`src/rtl/route_reg_arbiter_if.sv`:
```
// Bus between requesters and the shared route-register arbiter.
// Master drives requests/data/release; slave (the arbiter) drives grant and write port.
interface route_reg_arbiter_if #(
    parameter int N_REQ = 5,
    parameter int DW    = 3
);
    logic [N_REQ-1:0]    req_i;
    logic [N_REQ*DW-1:0] data_i;
    logic [N_REQ-1:0]    release_i;
    logic [N_REQ-1:0]    gnt_o;
    logic                en_o;
    logic [DW-1:0]       write_o;
    logic [2:0]          owner_o;
    logic                busy_o;

    modport master (
        output req_i, data_i, release_i,
        input  gnt_o, en_o, write_o, owner_o, busy_o
    );

    modport slave (
        input  req_i, data_i, release_i,
        output gnt_o, en_o, write_o, owner_o, busy_o
    );
endinterface

```
`src/rtl/route_reg_arbiter.sv`:
```
// Round-robin owner arbiter for a shared route register: one-cycle write strobe
// on grant, ownership held until the owner's release strobe.
module route_reg_arbiter #(
    parameter int N_REQ = 5,
    parameter int DW    = 3
) (
    input  logic                clk,
    input  logic                rst,
    route_reg_arbiter_if.slave  bus
);
    typedef enum logic [1:0] {IDLE, LOAD, HOLD} state_t;

    state_t           state_q, state_d;
    logic [2:0]       ptr_q, ptr_d;
    logic [N_REQ-1:0] gnt_q, gnt_d;
    logic             en_q, en_d;
    logic [DW-1:0]    write_q, write_d;
    logic [2:0]       owner_q, owner_d;
    logic             busy_q, busy_d;

    logic [2:0]       win_idx;
    logic             win_found;
    logic             rel_own;

    // First requester at or above ptr, wrapping back to 0.
    always_comb begin
        win_found = 1'b0;
        win_idx   = '0;
        for (int i = 0; i < N_REQ; i++) begin
            if (!win_found && bus.req_i[(int'(ptr_q) + i) % N_REQ]) begin
                win_found = 1'b1;
                win_idx   = 3'((int'(ptr_q) + i) % N_REQ);
            end
        end
    end

    // gnt_q is one-hot at the owner, so masking picks the owner's release only.
    assign rel_own = |(bus.release_i & gnt_q);

    always_comb begin
        state_d = state_q;
        ptr_d   = ptr_q;
        gnt_d   = gnt_q;
        en_d    = 1'b0;
        write_d = write_q;
        owner_d = owner_q;
        busy_d  = busy_q;
        case (state_q)
            IDLE: begin
                gnt_d  = '0;
                busy_d = 1'b0;
                if (win_found) begin
                    state_d = LOAD;
                    gnt_d   = N_REQ'(1) << win_idx;
                    owner_d = win_idx;
                    write_d = bus.data_i[win_idx*DW +: DW];
                    en_d    = 1'b1;
                    busy_d  = 1'b1;
                end
            end
            LOAD, HOLD: begin
                state_d = HOLD;
                if (rel_own) begin
                    state_d = IDLE;
                    gnt_d   = '0;
                    busy_d  = 1'b0;
                    ptr_d   = (owner_q == 3'(N_REQ - 1)) ? 3'd0 : owner_q + 3'd1;
                end
            end
            default: begin
                state_d = IDLE;
                gnt_d   = '0;
                busy_d  = 1'b0;
            end
        endcase
    end

    always_ff @(posedge clk) begin
        if (rst) begin
            state_q <= IDLE;
            ptr_q   <= '0;
            gnt_q   <= '0;
            en_q    <= 1'b0;
            write_q <= '0;
            owner_q <= '0;
            busy_q  <= 1'b0;
        end else begin
            state_q <= state_d;
            ptr_q   <= ptr_d;
            gnt_q   <= gnt_d;
            en_q    <= en_d;
            write_q <= write_d;
            owner_q <= owner_d;
            busy_q  <= busy_d;
        end
    end

    assign bus.gnt_o   = gnt_q;
    assign bus.en_o    = en_q;
    assign bus.write_o = write_q;
    assign bus.owner_o = owner_q;
    assign bus.busy_o  = busy_q;
endmodule
```
`src/flat_wrapper.sv`:
```
// flat-port wrapper written by rule: the top's interface ports become plain ports
module route_reg_arbiter_flat 
#(
    parameter int N_REQ = 5,
    parameter int DW    = 3
)
  (clk, rst, bus_req_i, bus_data_i, bus_release_i, bus_gnt_o, bus_en_o, bus_write_o, bus_owner_o, bus_busy_o);
  route_reg_arbiter_if #(.N_REQ(N_REQ), .DW(DW)) bus_i ();
  input  logic clk;
  input  logic rst;
  input wire logic [$bits(bus_i.req_i)-1:0] bus_req_i;
  input wire logic [$bits(bus_i.data_i)-1:0] bus_data_i;
  input wire logic [$bits(bus_i.release_i)-1:0] bus_release_i;
  output wire logic [$bits(bus_i.gnt_o)-1:0] bus_gnt_o;
  output wire logic [$bits(bus_i.en_o)-1:0] bus_en_o;
  output wire logic [$bits(bus_i.write_o)-1:0] bus_write_o;
  output wire logic [$bits(bus_i.owner_o)-1:0] bus_owner_o;
  output wire logic [$bits(bus_i.busy_o)-1:0] bus_busy_o;
  assign bus_i.req_i = bus_req_i;
  assign bus_i.data_i = bus_data_i;
  assign bus_i.release_i = bus_release_i;
  assign bus_gnt_o = bus_i.gnt_o;
  assign bus_en_o = bus_i.en_o;
  assign bus_write_o = bus_i.write_o;
  assign bus_owner_o = bus_i.owner_o;
  assign bus_busy_o = bus_i.busy_o;
  route_reg_arbiter #(.N_REQ(N_REQ), .DW(DW)) u_core (.clk(clk), .rst(rst), .bus(bus_i));
endmodule
```
`config.mk`:
```
export PLATFORM = ihp-sg13g2
export DESIGN_NAME = route_reg_arbiter_flat
export DESIGN_NICKNAME = d
export VERILOG_FILES = /design/src/rtl/route_reg_arbiter_if.sv /design/src/rtl/route_reg_arbiter.sv /design/src/flat_wrapper.sv
export SDC_FILE = /design/constraint.sdc
export NUM_CORES = 1
export LEC_CHECK = 0
export BUFFER_PORTS_ARGS = -buffer_cell sg13g2_buf_2
export CAP_MARGIN = 0
export CORE_AREA = 20 20 106 109
export DETAILED_ROUTE_END_ITERATION = 6
export DIE_AREA = 0 0 126 129
export GPL_TIMING_DRIVEN = 0
export PLACE_DENSITY = 0.65
export RECOVER_POWER = 25
export SLEW_MARGIN = 25
export SYNTH_ARGS = -nofsm -noshare
export SYNTH_HDL_FRONTEND = slang
export SYNTH_SLANG_ARGS = --single-unit
```
`constraint.sdc`:
```
create_clock -name clk -period 1.7 [get_ports clk]
set_input_delay 0.34 -clock clk [delete_from_list [all_inputs] [get_ports clk]]
set_output_delay 0.34 -clock clk [all_outputs]
set_load 0.01 [all_outputs]
```
======== After elaboration in Yosys (flattened, before gate mapping) ========
Cells that the tools add are included.
operators by class
  div/mod/pow operators ................... 5
  muxes and demuxes ....................... 35
  reductions and logical operators ........ 14
  $mul .................................... 1
  $lt $le $gt $ge ......................... 5
  shift operators ......................... 2
  $add $sub $neg .......................... 5
  equal/unequal tests ..................... 5
  bitwise gates (word level) .............. 2
operator list
  operator                                                                 number
  32-bit by 5-bit < comparator with 1-bit output, second input constant    5
  32-bit by 4-bit modulo with 32-bit output, second input constant         4
  4-bit by 4-bit modulo with 32-bit output, second input constant          1
  3-bit two-way mux                                                        6
  1-bit two-way mux                                                        17
  1-bit binary-select mux with 3-bit select                                5
  15-bit by 6-bit variable part select with 3-bit output                   1
  5-bit two-way mux                                                        2
  5-bit one-hot mux with 2 select lines                                    1
  3-bit by 2-bit adder with 4-bit output, second input constant            2
  5-bit bitwise AND                                                        1
  3-bit by 2-bit multiplier with 5-bit output, second input constant       1
  5-bit OR reduction                                                       1
  1-bit by 3-bit left shift with 5-bit output, first input constant        1
  3-bit by 1-bit adder with 4-bit output, second input constant            1
  3-bit by 3-bit adder with 4-bit output, second input constant            1
  1-bit logical AND                                                        4
  1-bit logical NOT                                                        4
  2-bit two-way mux                                                        2
  2-bit by 1-bit inequality test with 1-bit output, second input constant  2
  2-bit one-hot mux with 2 select lines                                    1
  2-bit AND reduction                                                      2
  2-bit OR reduction                                                       2
  3-bit by 1-bit adder with 3-bit output, second input constant            1
  6 further kinds                                                          6
word-level totals
  input port bits ......................... 27
  word-level logic and storage cells ...... 81
  output and inout bits ................... 13
  bits in registers ....................... 18

======== Depth between registers and ports, before layout ========
Gate-level depths: netlist of the first run.
  word-level depth ........................ 20
  depth in mapped cells ................... 13
  mapped depth without buffers ............ 9

======== Worst setup path before layout of the first run ========
OpenSTA, ideal clock, no wires.
  path type ............................... input to register
  start ................................... in bus_req_i[2]
  end ..................................... reg u_core.gnt_q[0] (netlist: u_core.bus.gnt_o[0])
  path buffers ............................ 3
  library setup time ...................... 0.126 ns
  stages on the path ...................... 12
  setup slack ............................. -0.013 ns
  arrival time ............................ 1.587 ns
  data required time ...................... 1.574 ns
  path through ............................ buf_2 > nor3_1 > o21ai_1 > a221oi_1 > mux2_1 > o21ai_1 > a22oi_1 > buf_4 > buf_8 > nor2b_2 > nand3_1 > a21oi_1
between the ends
  longest elaborated chain between the ends .. 19
  elaborated cells between the ends (all ways) .. 36
  those cells by class .................... shift (1); mux (27); reduce/logical (8)
RTL lines
  item                                                  RTL line                 source
  start: declaration                                    flat_wrapper.sv:11       input wire logic [$bits(bus_i.req_i)-1:0] bus_req_i;
  1-bit binary-select mux with 3-bit select             route_reg_arbiter.sv:30  if (!win_found && bus.req_i[(int'(ptr_q) + i) % N_REQ]) begin
  1-bit two-way mux (implied by the code) (2 in a row)  route_reg_arbiter.sv:30
  1-bit two-way mux                                     route_reg_arbiter.sv:30
  1-bit logical NOT                                     route_reg_arbiter.sv:30
  1-bit logical AND                                     route_reg_arbiter.sv:30
  1-bit two-way mux                                     route_reg_arbiter.sv:30
  1-bit logical NOT                                     route_reg_arbiter.sv:30
  1-bit logical AND                                     route_reg_arbiter.sv:30
  [2 not listed]                                        --
  1-bit logical AND                                     route_reg_arbiter.sv:30
  1-bit two-way mux                                     route_reg_arbiter.sv:30
  1-bit logical NOT                                     route_reg_arbiter.sv:30
  1-bit logical AND                                     route_reg_arbiter.sv:30
  3-bit two-way mux                                     route_reg_arbiter.sv:30
  1-bit by 3-bit left shift with 5-bit output           route_reg_arbiter.sv:54  gnt_d = N_REQ'(1) << win_idx;
  5-bit two-way mux (*)                                 route_reg_arbiter.sv:52  if (win_found) begin
  5-bit one-hot mux with 2 select lines (*)             route_reg_arbiter.sv:48  case (state_q)
  end signal: assignment                                route_reg_arbiter.sv:90  gnt_q <= gnt_d;
  end: declaration                                      route_reg_arbiter.sv:15  logic [N_REQ-1:0] gnt_q, gnt_d;
Every way passes the cells marked *; elsewhere a longest branch is shown, timed or not. The select of a mux whose other input is x is not followed.
A chain may end at the register's enable or synchronous reset.

======== Final worst setup path of the first run ========
  start ................................... reg u_core.ptr_q[1]
  end ..................................... reg u_core.gnt_q[3] (netlist: u_core.bus.gnt_o[3])
between the ends
  longest elaborated chain between the ends .. 20
  elaborated cells between the ends (all ways) .. 45
  those cells by class .................... add/sub (4); div (5); shift (1); mux (27); reduce/logical (8)
RTL lines
  item                                                                                RTL line                 source
  start: declaration                                                                  route_reg_arbiter.sv:14  logic [2:0] ptr_q, ptr_d;
  start signal: assignment                                                            route_reg_arbiter.sv:89  ptr_q <= ptr_d;
  branches (longest 18 deep; another with 32-bit by 4-bit modulo with 32-bit output)  --
  5-bit two-way mux (*)                                                               route_reg_arbiter.sv:52
  5-bit one-hot mux with 2 select lines (*)                                           route_reg_arbiter.sv:48
Every way passes the cells marked *. The select of a mux whose other input is x is not followed.

==> results of run 1 <==
cells by family after synthesis:
logic type,Yosys count
muxes,9
buffers and inverters,27
DFF,18
and+or+nand+nor,126
AOI/OAI and AO/OA,64
other,1
xor gates and xnor gates,1
critical path, stage by stage, from the launching register on:
cell,delay [ps]
dfrbpq_2,190
buf_2,90
buf_4,120
buf_2,100
buf_4,110
o21ai_1,80
a221oi_1,220
buf_1,140
nand4_1,100
nand4_1,70
a221oi_1,50
buf_1,100
buf_1,70
or3_1,150
a21oi_1,60
sequential cells by signal, summed over array words and instances, names as in the netlist:
name,count
u_core.ptr_q,3
u_core.bus.gnt_o,5
u_core.bus.owner_o,3
u_core.bus.busy_o,1
u_core.state_q,2
u_core.bus.write_o,3
u_core.bus.en_o,1
power groups by stage:
stage / combinational, W / clock, W / sequential [W]
CTS: 0.00131 / 0.000220 / 0.000794
global route: 0.00149 / 0.000237 / 0.000806
floorplan: 0.000785 / 0 / 0.000809
finish: 0.00138 / 0.000212 / 0.000795
detailed placement: 0.00110 / 0 / 0.000804
global placement: 0.00105 / 0 / 0.000802
metal layers:
layer | GRT usage, % | vias up | wire length, um
Metal1 | - | 1085 | -
Metal2 | 17.87 | 965 | 4294
Metal3 | 10.77 | 82 | 3607
Metal4 | 0.3593 | 2 | 422
Metal5 | 0 | - | 1
cell type report:
class | instances | area share [%]
plain buffers | 16 | 4.973
clock buffers | 5 | 1.672
clock inverters | 2 | 0.2507
inverters | 8 | 1.087
multi-input cells | 200 | 49.69
flip-flops and latches | 18 | 20.43
tie cells | 18 | 3.009
repair buffers | 83 | 18.89
timing repair:
item / in CTS / in global routing
pin swaps: 16 / 22
setup buffers: 23 / 7
gates resized for setup: 42 / 24
endpoints found under the setup margin: 14 / 14
cloned: 0 / 0
metrics by stage:
| stage | hold slack [ps] | utilization [%] |
|---|---|---|
| 6_report | 310.1 | 61.11 |
| 5_1_grt | 326.7 | 61.11 |
| 4_1_cts | 315.3 | 59.47 |
| 3_5_place_dp | 304.1 | 53.12 |
| 3_3_place_gp | 303.0 | 51.28 |
| 2_1_floorplan | 308.5 | - |
worst min-delay path by stage:
stage | startpoint | to | slack [ps] | cells after the start
2_1_floorplan | u_core.bus.gnt_o[0] | u_core.bus.gnt_o[0] | 310 | 2
6_report | u_core.bus.busy_o | u_core.bus.busy_o | 310 | 1
5_1_grt | u_core.bus.busy_o | u_core.bus.busy_o | 330 | 1
4_1_cts | u_core.bus.busy_o | u_core.bus.busy_o | 320 | 1
3_5_place_dp | u_core.bus.busy_o | u_core.bus.busy_o | 300 | 1
3_3_place_gp | u_core.bus.gnt_o[0] | u_core.bus.gnt_o[0] | 300 | 2
cell usage in the layout, fill, tap and decap left out, types with 4 or more instances in the layout:
cell / count
buf_2: 45
buf_1: 34
o21ai_1: 23
nand2_1: 18
tiehi: 18
buf_4: 15
dfrbpq_1: 15
nor2_1: 13
a21oi_1: 13
nand2b_1: 12
nand3_1: 11
and2_1: 10
buf_8: 10
nand4_1: 9
nand3b_1: 9
nor2b_1: 8
a221oi_1: 8
inv_1: 8
mux2_1: 8
a21oi_2: 7
a21o_1: 7
nor3_1: 7
a22oi_1: 6
or2_1: 6
nor2b_2: 4
==> impl_metrics.yaml, run 1 <==
flow_run:
  maxCapViolations: 0
clock_network:
  htree_levels: 2
  numCtsBuffers: 5
  cts_root_buf: "buf_4"
  clkSlewWorstSetupHoldPaths_ps: 40
  cts_sinks: 18
  cts_tree: "done"
  cts.path.max_buffers: 2
  worstSkewPairLatency_ps: 180
  postCtsHoldBufs: 0
setup_path:
  r2r_start: "u_core.ptr_q[1]"
  start_kind: "flip-flop"
  r2r_slack_ps: -80
  startpoint: "u_core.ptr_q[1]"
  reg2reg_to: "u_core.bus.gnt_o[3]"
  endpoint: "u_core.bus.gnt_o[3]"
  endpoint_kind: "flip-flop"
  rr_worst_depth: 14
  crit_required_ps: 1760
  arrival_ps: 1850
  setup.worst_path.class: "reg -> reg"
  timing.critical_path.fanout_max: 8
power:
  p_switching_w: 0.0008165
  combPwrFrac_pct: 57.9
  max-vdd-ir-drop_mv: 8.233
  cellPowerDensity_nw_per_um2: 550.9
  total_power_w: 0.002392
  p_leak_nw: 197.6
  p_int_w: 0.001575
  clock_power_share_pct: 8.9
  p_sw_share_pct: 34.14
  seqPwrFrac_pct: 33.2
detailed_routing:
  drc: 0
  viasPerCell: 6.097
  ant_nets: 0
  drt_iter0_markers: 129
  routed_wl_um: 8326
  vias: 2134
  routedWlPerCell_um: 23.79
  drtPass1Iterations: 4
placed_design:
  port_buffers: 36
  dp_hpwl_um: 6021
  place_inst: 317
  pre_cts_ws_ps: -615.7
  gp_congestion: 0.5044
  placed_area_um2: 3774
sta:
  fin_setup_tns_ps: -500.2
  fmax_mhz: 560.4
  maxSlewViolCount: 0
  skew_ps: 3.699
  slew_headroom_pct: 89.78
  finalCritPeriodShare_pct: 105.0
  worst_pin_slew_ps: 256.3
  drv_fanout: 0
  fin_crit_ps: 1784
  hold_viol_final: 0
  worst_slack_ps: -84.34
  rsz0062_at_grt: "yes"
  setup_viol: 9
final_layout:
  multiInputGateArea_um2: 2157
  drive_gt1_share_pct: 27.71
  fin_nets: 377
  register_area_um2: 887.2
  diodes: 0
  layout.cells.non_filler: 350
  synthToLayoutAreaGrowth_pct: 36.59
  num-fill-cells: 409
  final_area_um2: 4342
logic_synthesis:
  synth.area.top_cells: "dfrbpq_1 (28%), o21ai_1 (6.6%), a21oi_1 (5.7%)"
  synth-simple-area-share_pct: 37.10
  syn_area_um2: 3179
  synth_area_leader_cell: "dfrbpq_1"
  ys_seq_elements: 18
  synth_cell_types: 31
  yosysTopAreaCellShare_pct: 27.74
  synth_most_common_cell: "o21ai_1"
  synth_compound_area_share_pct: 20.77
  syn_inst: 246
  synth.mux.area_fraction_pct: 5.765
  synth_comb_area_leader: "simple AND/OR/NAND/NOR gates"
  ys.warnings.count: 1
  synth_flop_cell: "dfrbpq_1"
  ys_top_cells_by_count: "o21ai_1 (23), a21oi_1 (20), dfrbpq_1 (18), nand2_1 (18), nor2_1 (15)"
  synth_xor_area_share_pct: 0.4567
  avgSynthCellArea_um2: 12.92
  seq_area_frac_synth_pct: 27.74
die:
  num_io_pins: 40
  taps: 0
  dieWidth_um: 126
  start_util_pct: 44.74
  die_h_um: 129
  fp-row-count: 22
  core_um2: 7105
  die_area_um2: 16250
global_route:
  grt_pass1_vias: 2144
  grt_pass1_wl_um: 13030
  antenna_found_initial: 0
  grt_overflow_total: 0
  track_usage_pct: 6.991
  grt_max_degree: 9
min_path:
  hp-class: "reg -> reg"
run_status:
  status: "finished, violations left"
  violations: "setup timing"
(Power assumes the default switching activity.)
==> run 2: changes to the inputs <==
--- a/config.mk
+++ b/config.mk
@@ -8,6 +8,7 @@
 export BUFFER_PORTS_ARGS = -buffer_cell sg13g2_buf_2
 export CAP_MARGIN = 0
 export CORE_AREA = 20 20 106 109
+export CTS_CLUSTER_DIAMETER = 150
 export DETAILED_ROUTE_END_ITERATION = 6
 export DIE_AREA = 0 0 126 129
 export GPL_TIMING_DRIVEN = 0
==> constraint.sdc (replaced) <==
create_clock -name clk -period 1.7 [get_ports clk]
set_input_delay 0.17 -clock clk [delete_from_list [all_inputs] [get_ports clk]]
set_output_delay 0.17 -clock clk [all_outputs]
set_load 0.01 [all_outputs]
==> run 2 against run 1 <==
Against the previous run: the flow still finishes with violations (setup timing); sequential cell count is the same; clock power grew 3%; maximum frequency shrank 1.2%; combinational power grew 15%; global-route usage shrank 0.18 points; register-to-register slack lost 20 ps; design area grew 7.2%; via count grew 2.0%; first-iteration DRC count grew 20%; largest power group unchanged.
==> impl_metrics.yaml, run 2 (same netlist as run 1, synthesis figures left out) <==
detailed_routing:
  drtPass1Iterations: 4
  routed_wl_um: 8317
  routedWlPerCell_um: 22.54
  drt_iter0_markers: 155
  viasPerCell: 5.900
  vias: 2177
  drc: 0
  ant_nets: 0
power:
  combPwrFrac_pct: 61.1
  max-vdd-ir-drop_mv: 4.943
  p_int_w: 0.001758
  p_sw_share_pct: 32.63
  clock_power_share_pct: 8.4
  p_switching_w: 0.0008517
  cellPowerDensity_nw_per_um2: 560.8
  seqPwrFrac_pct: 30.6
  p_leak_nw: 188.1
final_layout:
  final_cell_mix: "buf_1 (51), buf_2 (47), o21ai_1 (23)"
  multiInputGateArea_um2: 2143
  synthToLayoutAreaGrowth_pct: 46.40
  final_area_um2: 4654
  layout.cells.non_filler: 369
  fin_nets: 395
  num-fill-cells: 374
  register_area_um2: 887.2
  drive_gt1_share_pct: 26.56
  finish.utilization_pct: 65.50
  final_common_cell: "buf_1"
  diodes: 0
  largest_reg_flops: 5
global_route:
  grt_overflow_total: 0
  grt_pass1_vias: 2106
  grt_max_degree: 9
  antenna_found_initial: 0
  grt_pass1_wl_um: 12670
  track_usage_pct: 6.807
run_status:
  status: "finished, violations left"
  violations: "setup timing"
clock_network:
  cts_tree: "done"
  numCtsBuffers: 5
  worstSkewPairLatency_ps: 190
  cts_sinks: 18
  cts_root_buf: "buf_4"
  clkSlewWorstSetupHoldPaths_ps: 40
  cts.path.max_buffers: 2
  htree_levels: 2
sta:
  fmax_mhz: 553.6
  skew_ps: 7.294
  slew_headroom_pct: 89.35
  worst_slack_ps: -106.5
  worst_pin_slew_ps: 267.1
  finalCritPeriodShare_pct: 106.3
  fin_crit_ps: 1806
  rsz0062_at_grt: "yes"
  maxSlewViolCount: 0
  holdWs_ps: 219.9
  fin_setup_tns_ps: -654.5
  setup_viol: 9
  hold_viol_final: 0
  drv_fanout: 0
die:
  num_io_pins: 40
  start_util_pct: 44.74
  core_um2: 7105
  dieWidth_um: 126
  taps: 0
  fp-row-count: 22
  die_area_um2: 16250
  die_h_um: 129
min_path:
  holdPathStages: 3
  min_from: "rst"
  hp-class: "in -> reg"
  holdPathEnd: "u_core.bus.gnt_o[3]"
setup_path:
  endpoint_kind: "flip-flop"
  timing.critical_path.fanout_max: 8
  r2r_slack_ps: -110
  arrival_ps: 1860
  reg2reg_to: "u_core.bus.gnt_o[0]"
  rr_worst_depth: 13
  setup.worst_path.class: "reg -> reg"
  r2r_start: "u_core.ptr_q[0]"
  crit_required_ps: 1760
  start_kind: "flip-flop"
placed_design:
  dp_hpwl_um: 6030
  placed_area_um2: 3761
  gp_congestion: 0.5133
  place_inst: 317
  port_buffers: 36
flow_run:
  maxCapViolations: 0
[run 2: cell types whose count changed in the layout (fill, tap and decap cells not counted), moves of 2 or more]
cell,previous run,this run
buf_1,34,51
buf_4,15,7
buf_16,0,5
buf_8,10,13
buf_2,45,47
[run 2: area by class of cell]
type | instances | share of cell area, %
flip-flops and latches | 18 | 19.06
clock inverters | 2 | 0.2339
inverters | 8 | 1.092
clock buffers | 6 | 1.715
plain buffers | 16 | 5.185
repair buffers | 101 | 23.86
tie cells | 18 | 2.807
multi-input cells | 200 | 46.04
[run 2: worst max-delay path, cell delays in order (launching register included)]
cell and delay [ps]:
dfrbpq_2 210, nor2b_2 140, mux2_1 170, a221oi_1 230
buf_1 130, mux2_1 100, o21ai_1 70, a22oi_1 100
buf_4 120, buf_8 70, buf_16 70, nor2b_2 90
nand3_1 90, a21oi_1 80
[run 2: how the worst max path moves through the flow]
stage | startpoint | end | depth (start not counted)
finish | u_core.ptr_q[0] | u_core.bus.gnt_o[0] | 13
global route | u_core.ptr_q[0] | u_core.bus.gnt_o[2] | 16
CTS | u_core.ptr_q[0] | u_core.bus.gnt_o[0] | 15
detailed placement | u_core.ptr_q[0] | u_core.bus.gnt_o[0] | 14
global placement | u_core.ptr_q[0] | u_core.bus.gnt_o[0] | 12
floorplan | u_core.ptr_q[0] | u_core.bus.gnt_o[0] | 12
[run 2: metal layers]
metal	wire length, um	share of wire (%)	vias to the layer above	global-route usage, %
Metal5	11	0.13	-	0
Metal4	289	3.5	2	0.08982
Metal3	3640	44	68	10.81
Metal2	4376	53	980	17.22
Metal1	-	-	1127	-
[run 2: repair_timing]
item                                    in CTS  in global routing
hold buffers                                 0                  0
gates cloned                                 0                  0
setup buffers                               24                 25
resized for setup                           47                 33
pin swaps                                   17                 28
endpoints found under the setup margin      14                 14
[run 2: power groups by stage]
stage	clock network [W]	logic (W)	registers (W)
2_1_floorplan	0	0.000782	0.000809
3_3_place_gp	0	0.00105	0.000800
3_5_place_dp	0	0.00109	0.000803
4_1_cts	0.000224	0.00139	0.000793
5_1_grt	0.000240	0.00171	0.000805
6_report	0.000218	0.00159	0.000798
[run 2: metrics by stage]
stage,worst slack (ps),power (W)
6_report,-106.5,0.002610
5_1_grt,-217.1,0.002757
4_1_cts,-132.3,0.002411
3_5_place_dp,-617.1,0.001898
3_3_place_gp,-227.3,0.001845
2_1_floorplan,13.45,0.001591
==> run 3: changes to the inputs <==
--- a/config.mk
+++ b/config.mk
@@ -8,6 +8,7 @@
 export BUFFER_PORTS_ARGS = -buffer_cell sg13g2_buf_2
 export CAP_MARGIN = 0
 export CORE_AREA = 20 20 106 109
+export CTS_BUF_LIST = sg13g2_buf_4
 export CTS_CLUSTER_DIAMETER = 150
 export DETAILED_ROUTE_END_ITERATION = 6
 export DIE_AREA = 0 0 126 129
==> run 3 against run 2 <==
Against the previous run: the flow still finishes with violations (setup timing); largest cell class unchanged; clock-buffer cell count down 1; maximum frequency down 0.34%; register-to-register slack about the same; global-route usage about the same; clock skew about the same; worst setup slack worse by 6.2 ps; core utilization about the same; sequential cell count unchanged; die area unchanged; non-clock buffer count unchanged; largest power group unchanged; combinational power about the same; critical path depth unchanged.
==> impl_metrics.yaml, run 3 (same netlist as run 1, synthesis figures left out) <==
run_status:
  status: "finished, violations left"
  violations: "setup timing"
final_layout:
  final_area_um2: 4652
  layout.cells.non_filler: 369
  largest_reg_flops: 5
  fin_nets: 395
  diodes: 0
  final_common_cell: "buf_1"
  final_cell_mix: "buf_1 (50), buf_2 (47), o21ai_1 (23)"
  synthToLayoutAreaGrowth_pct: 46.35
  drive_gt1_share_pct: 26.56
min_path:
  holdPathStages: 3
  hp-class: "in -> reg"
  min_from: "rst"
  holdPathEnd: "u_core.bus.gnt_o[3]"
sta:
  finalCritPeriodShare_pct: 106.6
  fin_crit_ps: 1813
  skew_ps: 7.671
  slew_headroom_pct: 89.27
  worst_slack_ps: -112.7
  worst_pin_slew_ps: 269.1
  fmax_mhz: 551.7
  rsz0062_at_grt: "yes"
  setup_viol: 8
  hold_viol_final: 0
  drv_fanout: 0
  maxSlewViolCount: 0
clock_network:
  numCtsBuffers: 5
  worstSkewPairLatency_ps: 190
  cts.path.max_buffers: 2
  cts_sinks: 18
  clkSlewWorstSetupHoldPaths_ps: 40
  cts_root_buf: "buf_4"
  cts_tree: "done"
  htree_levels: 2
  postCtsHoldBufs: 0
die:
  die_area_um2: 16250
  taps: 0
  start_util_pct: 44.74
  dieWidth_um: 126
  die_h_um: 129
  num_io_pins: 40
  core_um2: 7105
  fp-row-count: 22
power:
  total_power_w: 0.002608
  cellPowerDensity_nw_per_um2: 560.6
  clock_power_share_pct: 8.2
  combPwrFrac_pct: 61.2
  p_sw_share_pct: 32.77
  p_switching_w: 0.0008546
  max-vdd-ir-drop_mv: 4.948
  seqPwrFrac_pct: 30.6
  p_leak_nw: 188.0
  p_int_w: 0.001753
detailed_routing:
  routed_wl_um: 8342
  drc: 0
  viasPerCell: 5.908
  drt_iter0_markers: 157
  vias: 2180
  drtPass1Iterations: 4
  routedWlPerCell_um: 22.61
  ant_nets: 0
placed_design:
  dp_hpwl_um: 6030
  port_buffers: 36
  place_inst: 317
  placed_area_um2: 3761
  gp_congestion: 0.5133
setup_path:
  crit_required_ps: 1760
  reg2reg_to: "u_core.bus.gnt_o[0]"
  start_kind: "flip-flop"
  rr_worst_depth: 13
  arrival_ps: 1870
  endpoint_kind: "flip-flop"
  r2r_start: "u_core.ptr_q[0]"
  r2r_slack_ps: -110
  setup.worst_path.class: "reg -> reg"
  timing.critical_path.fanout_max: 8
global_route:
  track_usage_pct: 6.826
  grt_pass1_wl_um: 12680
  antenna_found_initial: 0
  grt_max_degree: 9
  grt_pass1_vias: 2106
  grt_overflow_total: 0
flow_run:
  maxCapViolations: 0
-- run 3: cell count changes in the layout (fill, tap and decap cells not counted) --
cell and delta:
buf_1 -1, inv_1 +1
-- run 3: worst max-delay path by stage --
stage | depth (start not counted) | endpoint | startpoint | slack (ps)
6_report | 13 | u_core.bus.gnt_o[0] | u_core.ptr_q[0] | -110
5_1_grt | 16 | u_core.bus.gnt_o[2] | u_core.ptr_q[0] | -220
4_1_cts | 15 | u_core.bus.gnt_o[0] | u_core.ptr_q[0] | -130
3_5_place_dp | 14 | u_core.bus.gnt_o[0] | u_core.ptr_q[0] | -620
3_3_place_gp | 12 | u_core.bus.gnt_o[0] | u_core.ptr_q[0] | -230
2_1_floorplan | 12 | u_core.bus.gnt_o[0] | u_core.ptr_q[0] | 10
-- run 3: area by class of cell --
cell class	instances	area, um2
Tie cell	18	130.6
Fill cell	374	2453
Multi-Input combinational cell	200	2143
Buffer	16	241.3
Sequential cell	18	887.2
Clock inverter	3	16.33
Clock buffer	5	72.58
Timing Repair Buffer	101	1110
Inverter	8	50.80
-- run 3: through the flow --
stage               hold WS (ps)  worst slack, ps  utilization [%]  setup TNS [ps]
finish                     219.6           -112.7            65.48          -696.5
detailed placement         304.0           -617.1            52.94           -5714
floorplan                  306.2            13.45                -               0
CTS                        217.3           -132.3            60.34          -716.5
global placement           299.7           -227.3            51.10           -1797
global route               220.7           -217.0            65.48           -1834
-- run 3: worst max-delay path, stage by stage, from the launching register on --
cell,delay [ps]
dfrbpq_2,210
nor2b_2,140
mux2_1,170
a221oi_1,230
buf_1,140
mux2_1,100
o21ai_1,70
a22oi_1,100
buf_4,120
buf_8,70
buf_16,70
nor2b_2,90
nand3_1,90
a21oi_1,80
-- run 3: routing by layer --
layer / global-route usage [%] / wire, um / vias up / part of all wire [%]
Metal1: - / - / 1128 / -
Metal2: 17.22 / 4344 / 975 / 52
Metal3: 10.88 / 3673 / 77 / 44
Metal4: 0.08982 / 325 / 0 / 3.9
Metal5: 0 / 0 / - / 0
-- run 3: what timing repair did --
item / in CTS / in global routing
endpoints found under the setup margin: 14 / 14
gates resized for setup: 47 / 33
pin swaps: 17 / 28
setup buffers: 24 / 25
-- run 3: power groups by stage --
stage	registers (W)	logic (W)	clock network [W]
2_1_floorplan	0.000809	0.000782	0
3_3_place_gp	0.000800	0.00105	0
3_5_place_dp	0.000803	0.00109	0
4_1_cts	0.000793	0.00139	0.000220
5_1_grt	0.000805	0.00171	0.000237
6_report	0.000798	0.00160	0.000214
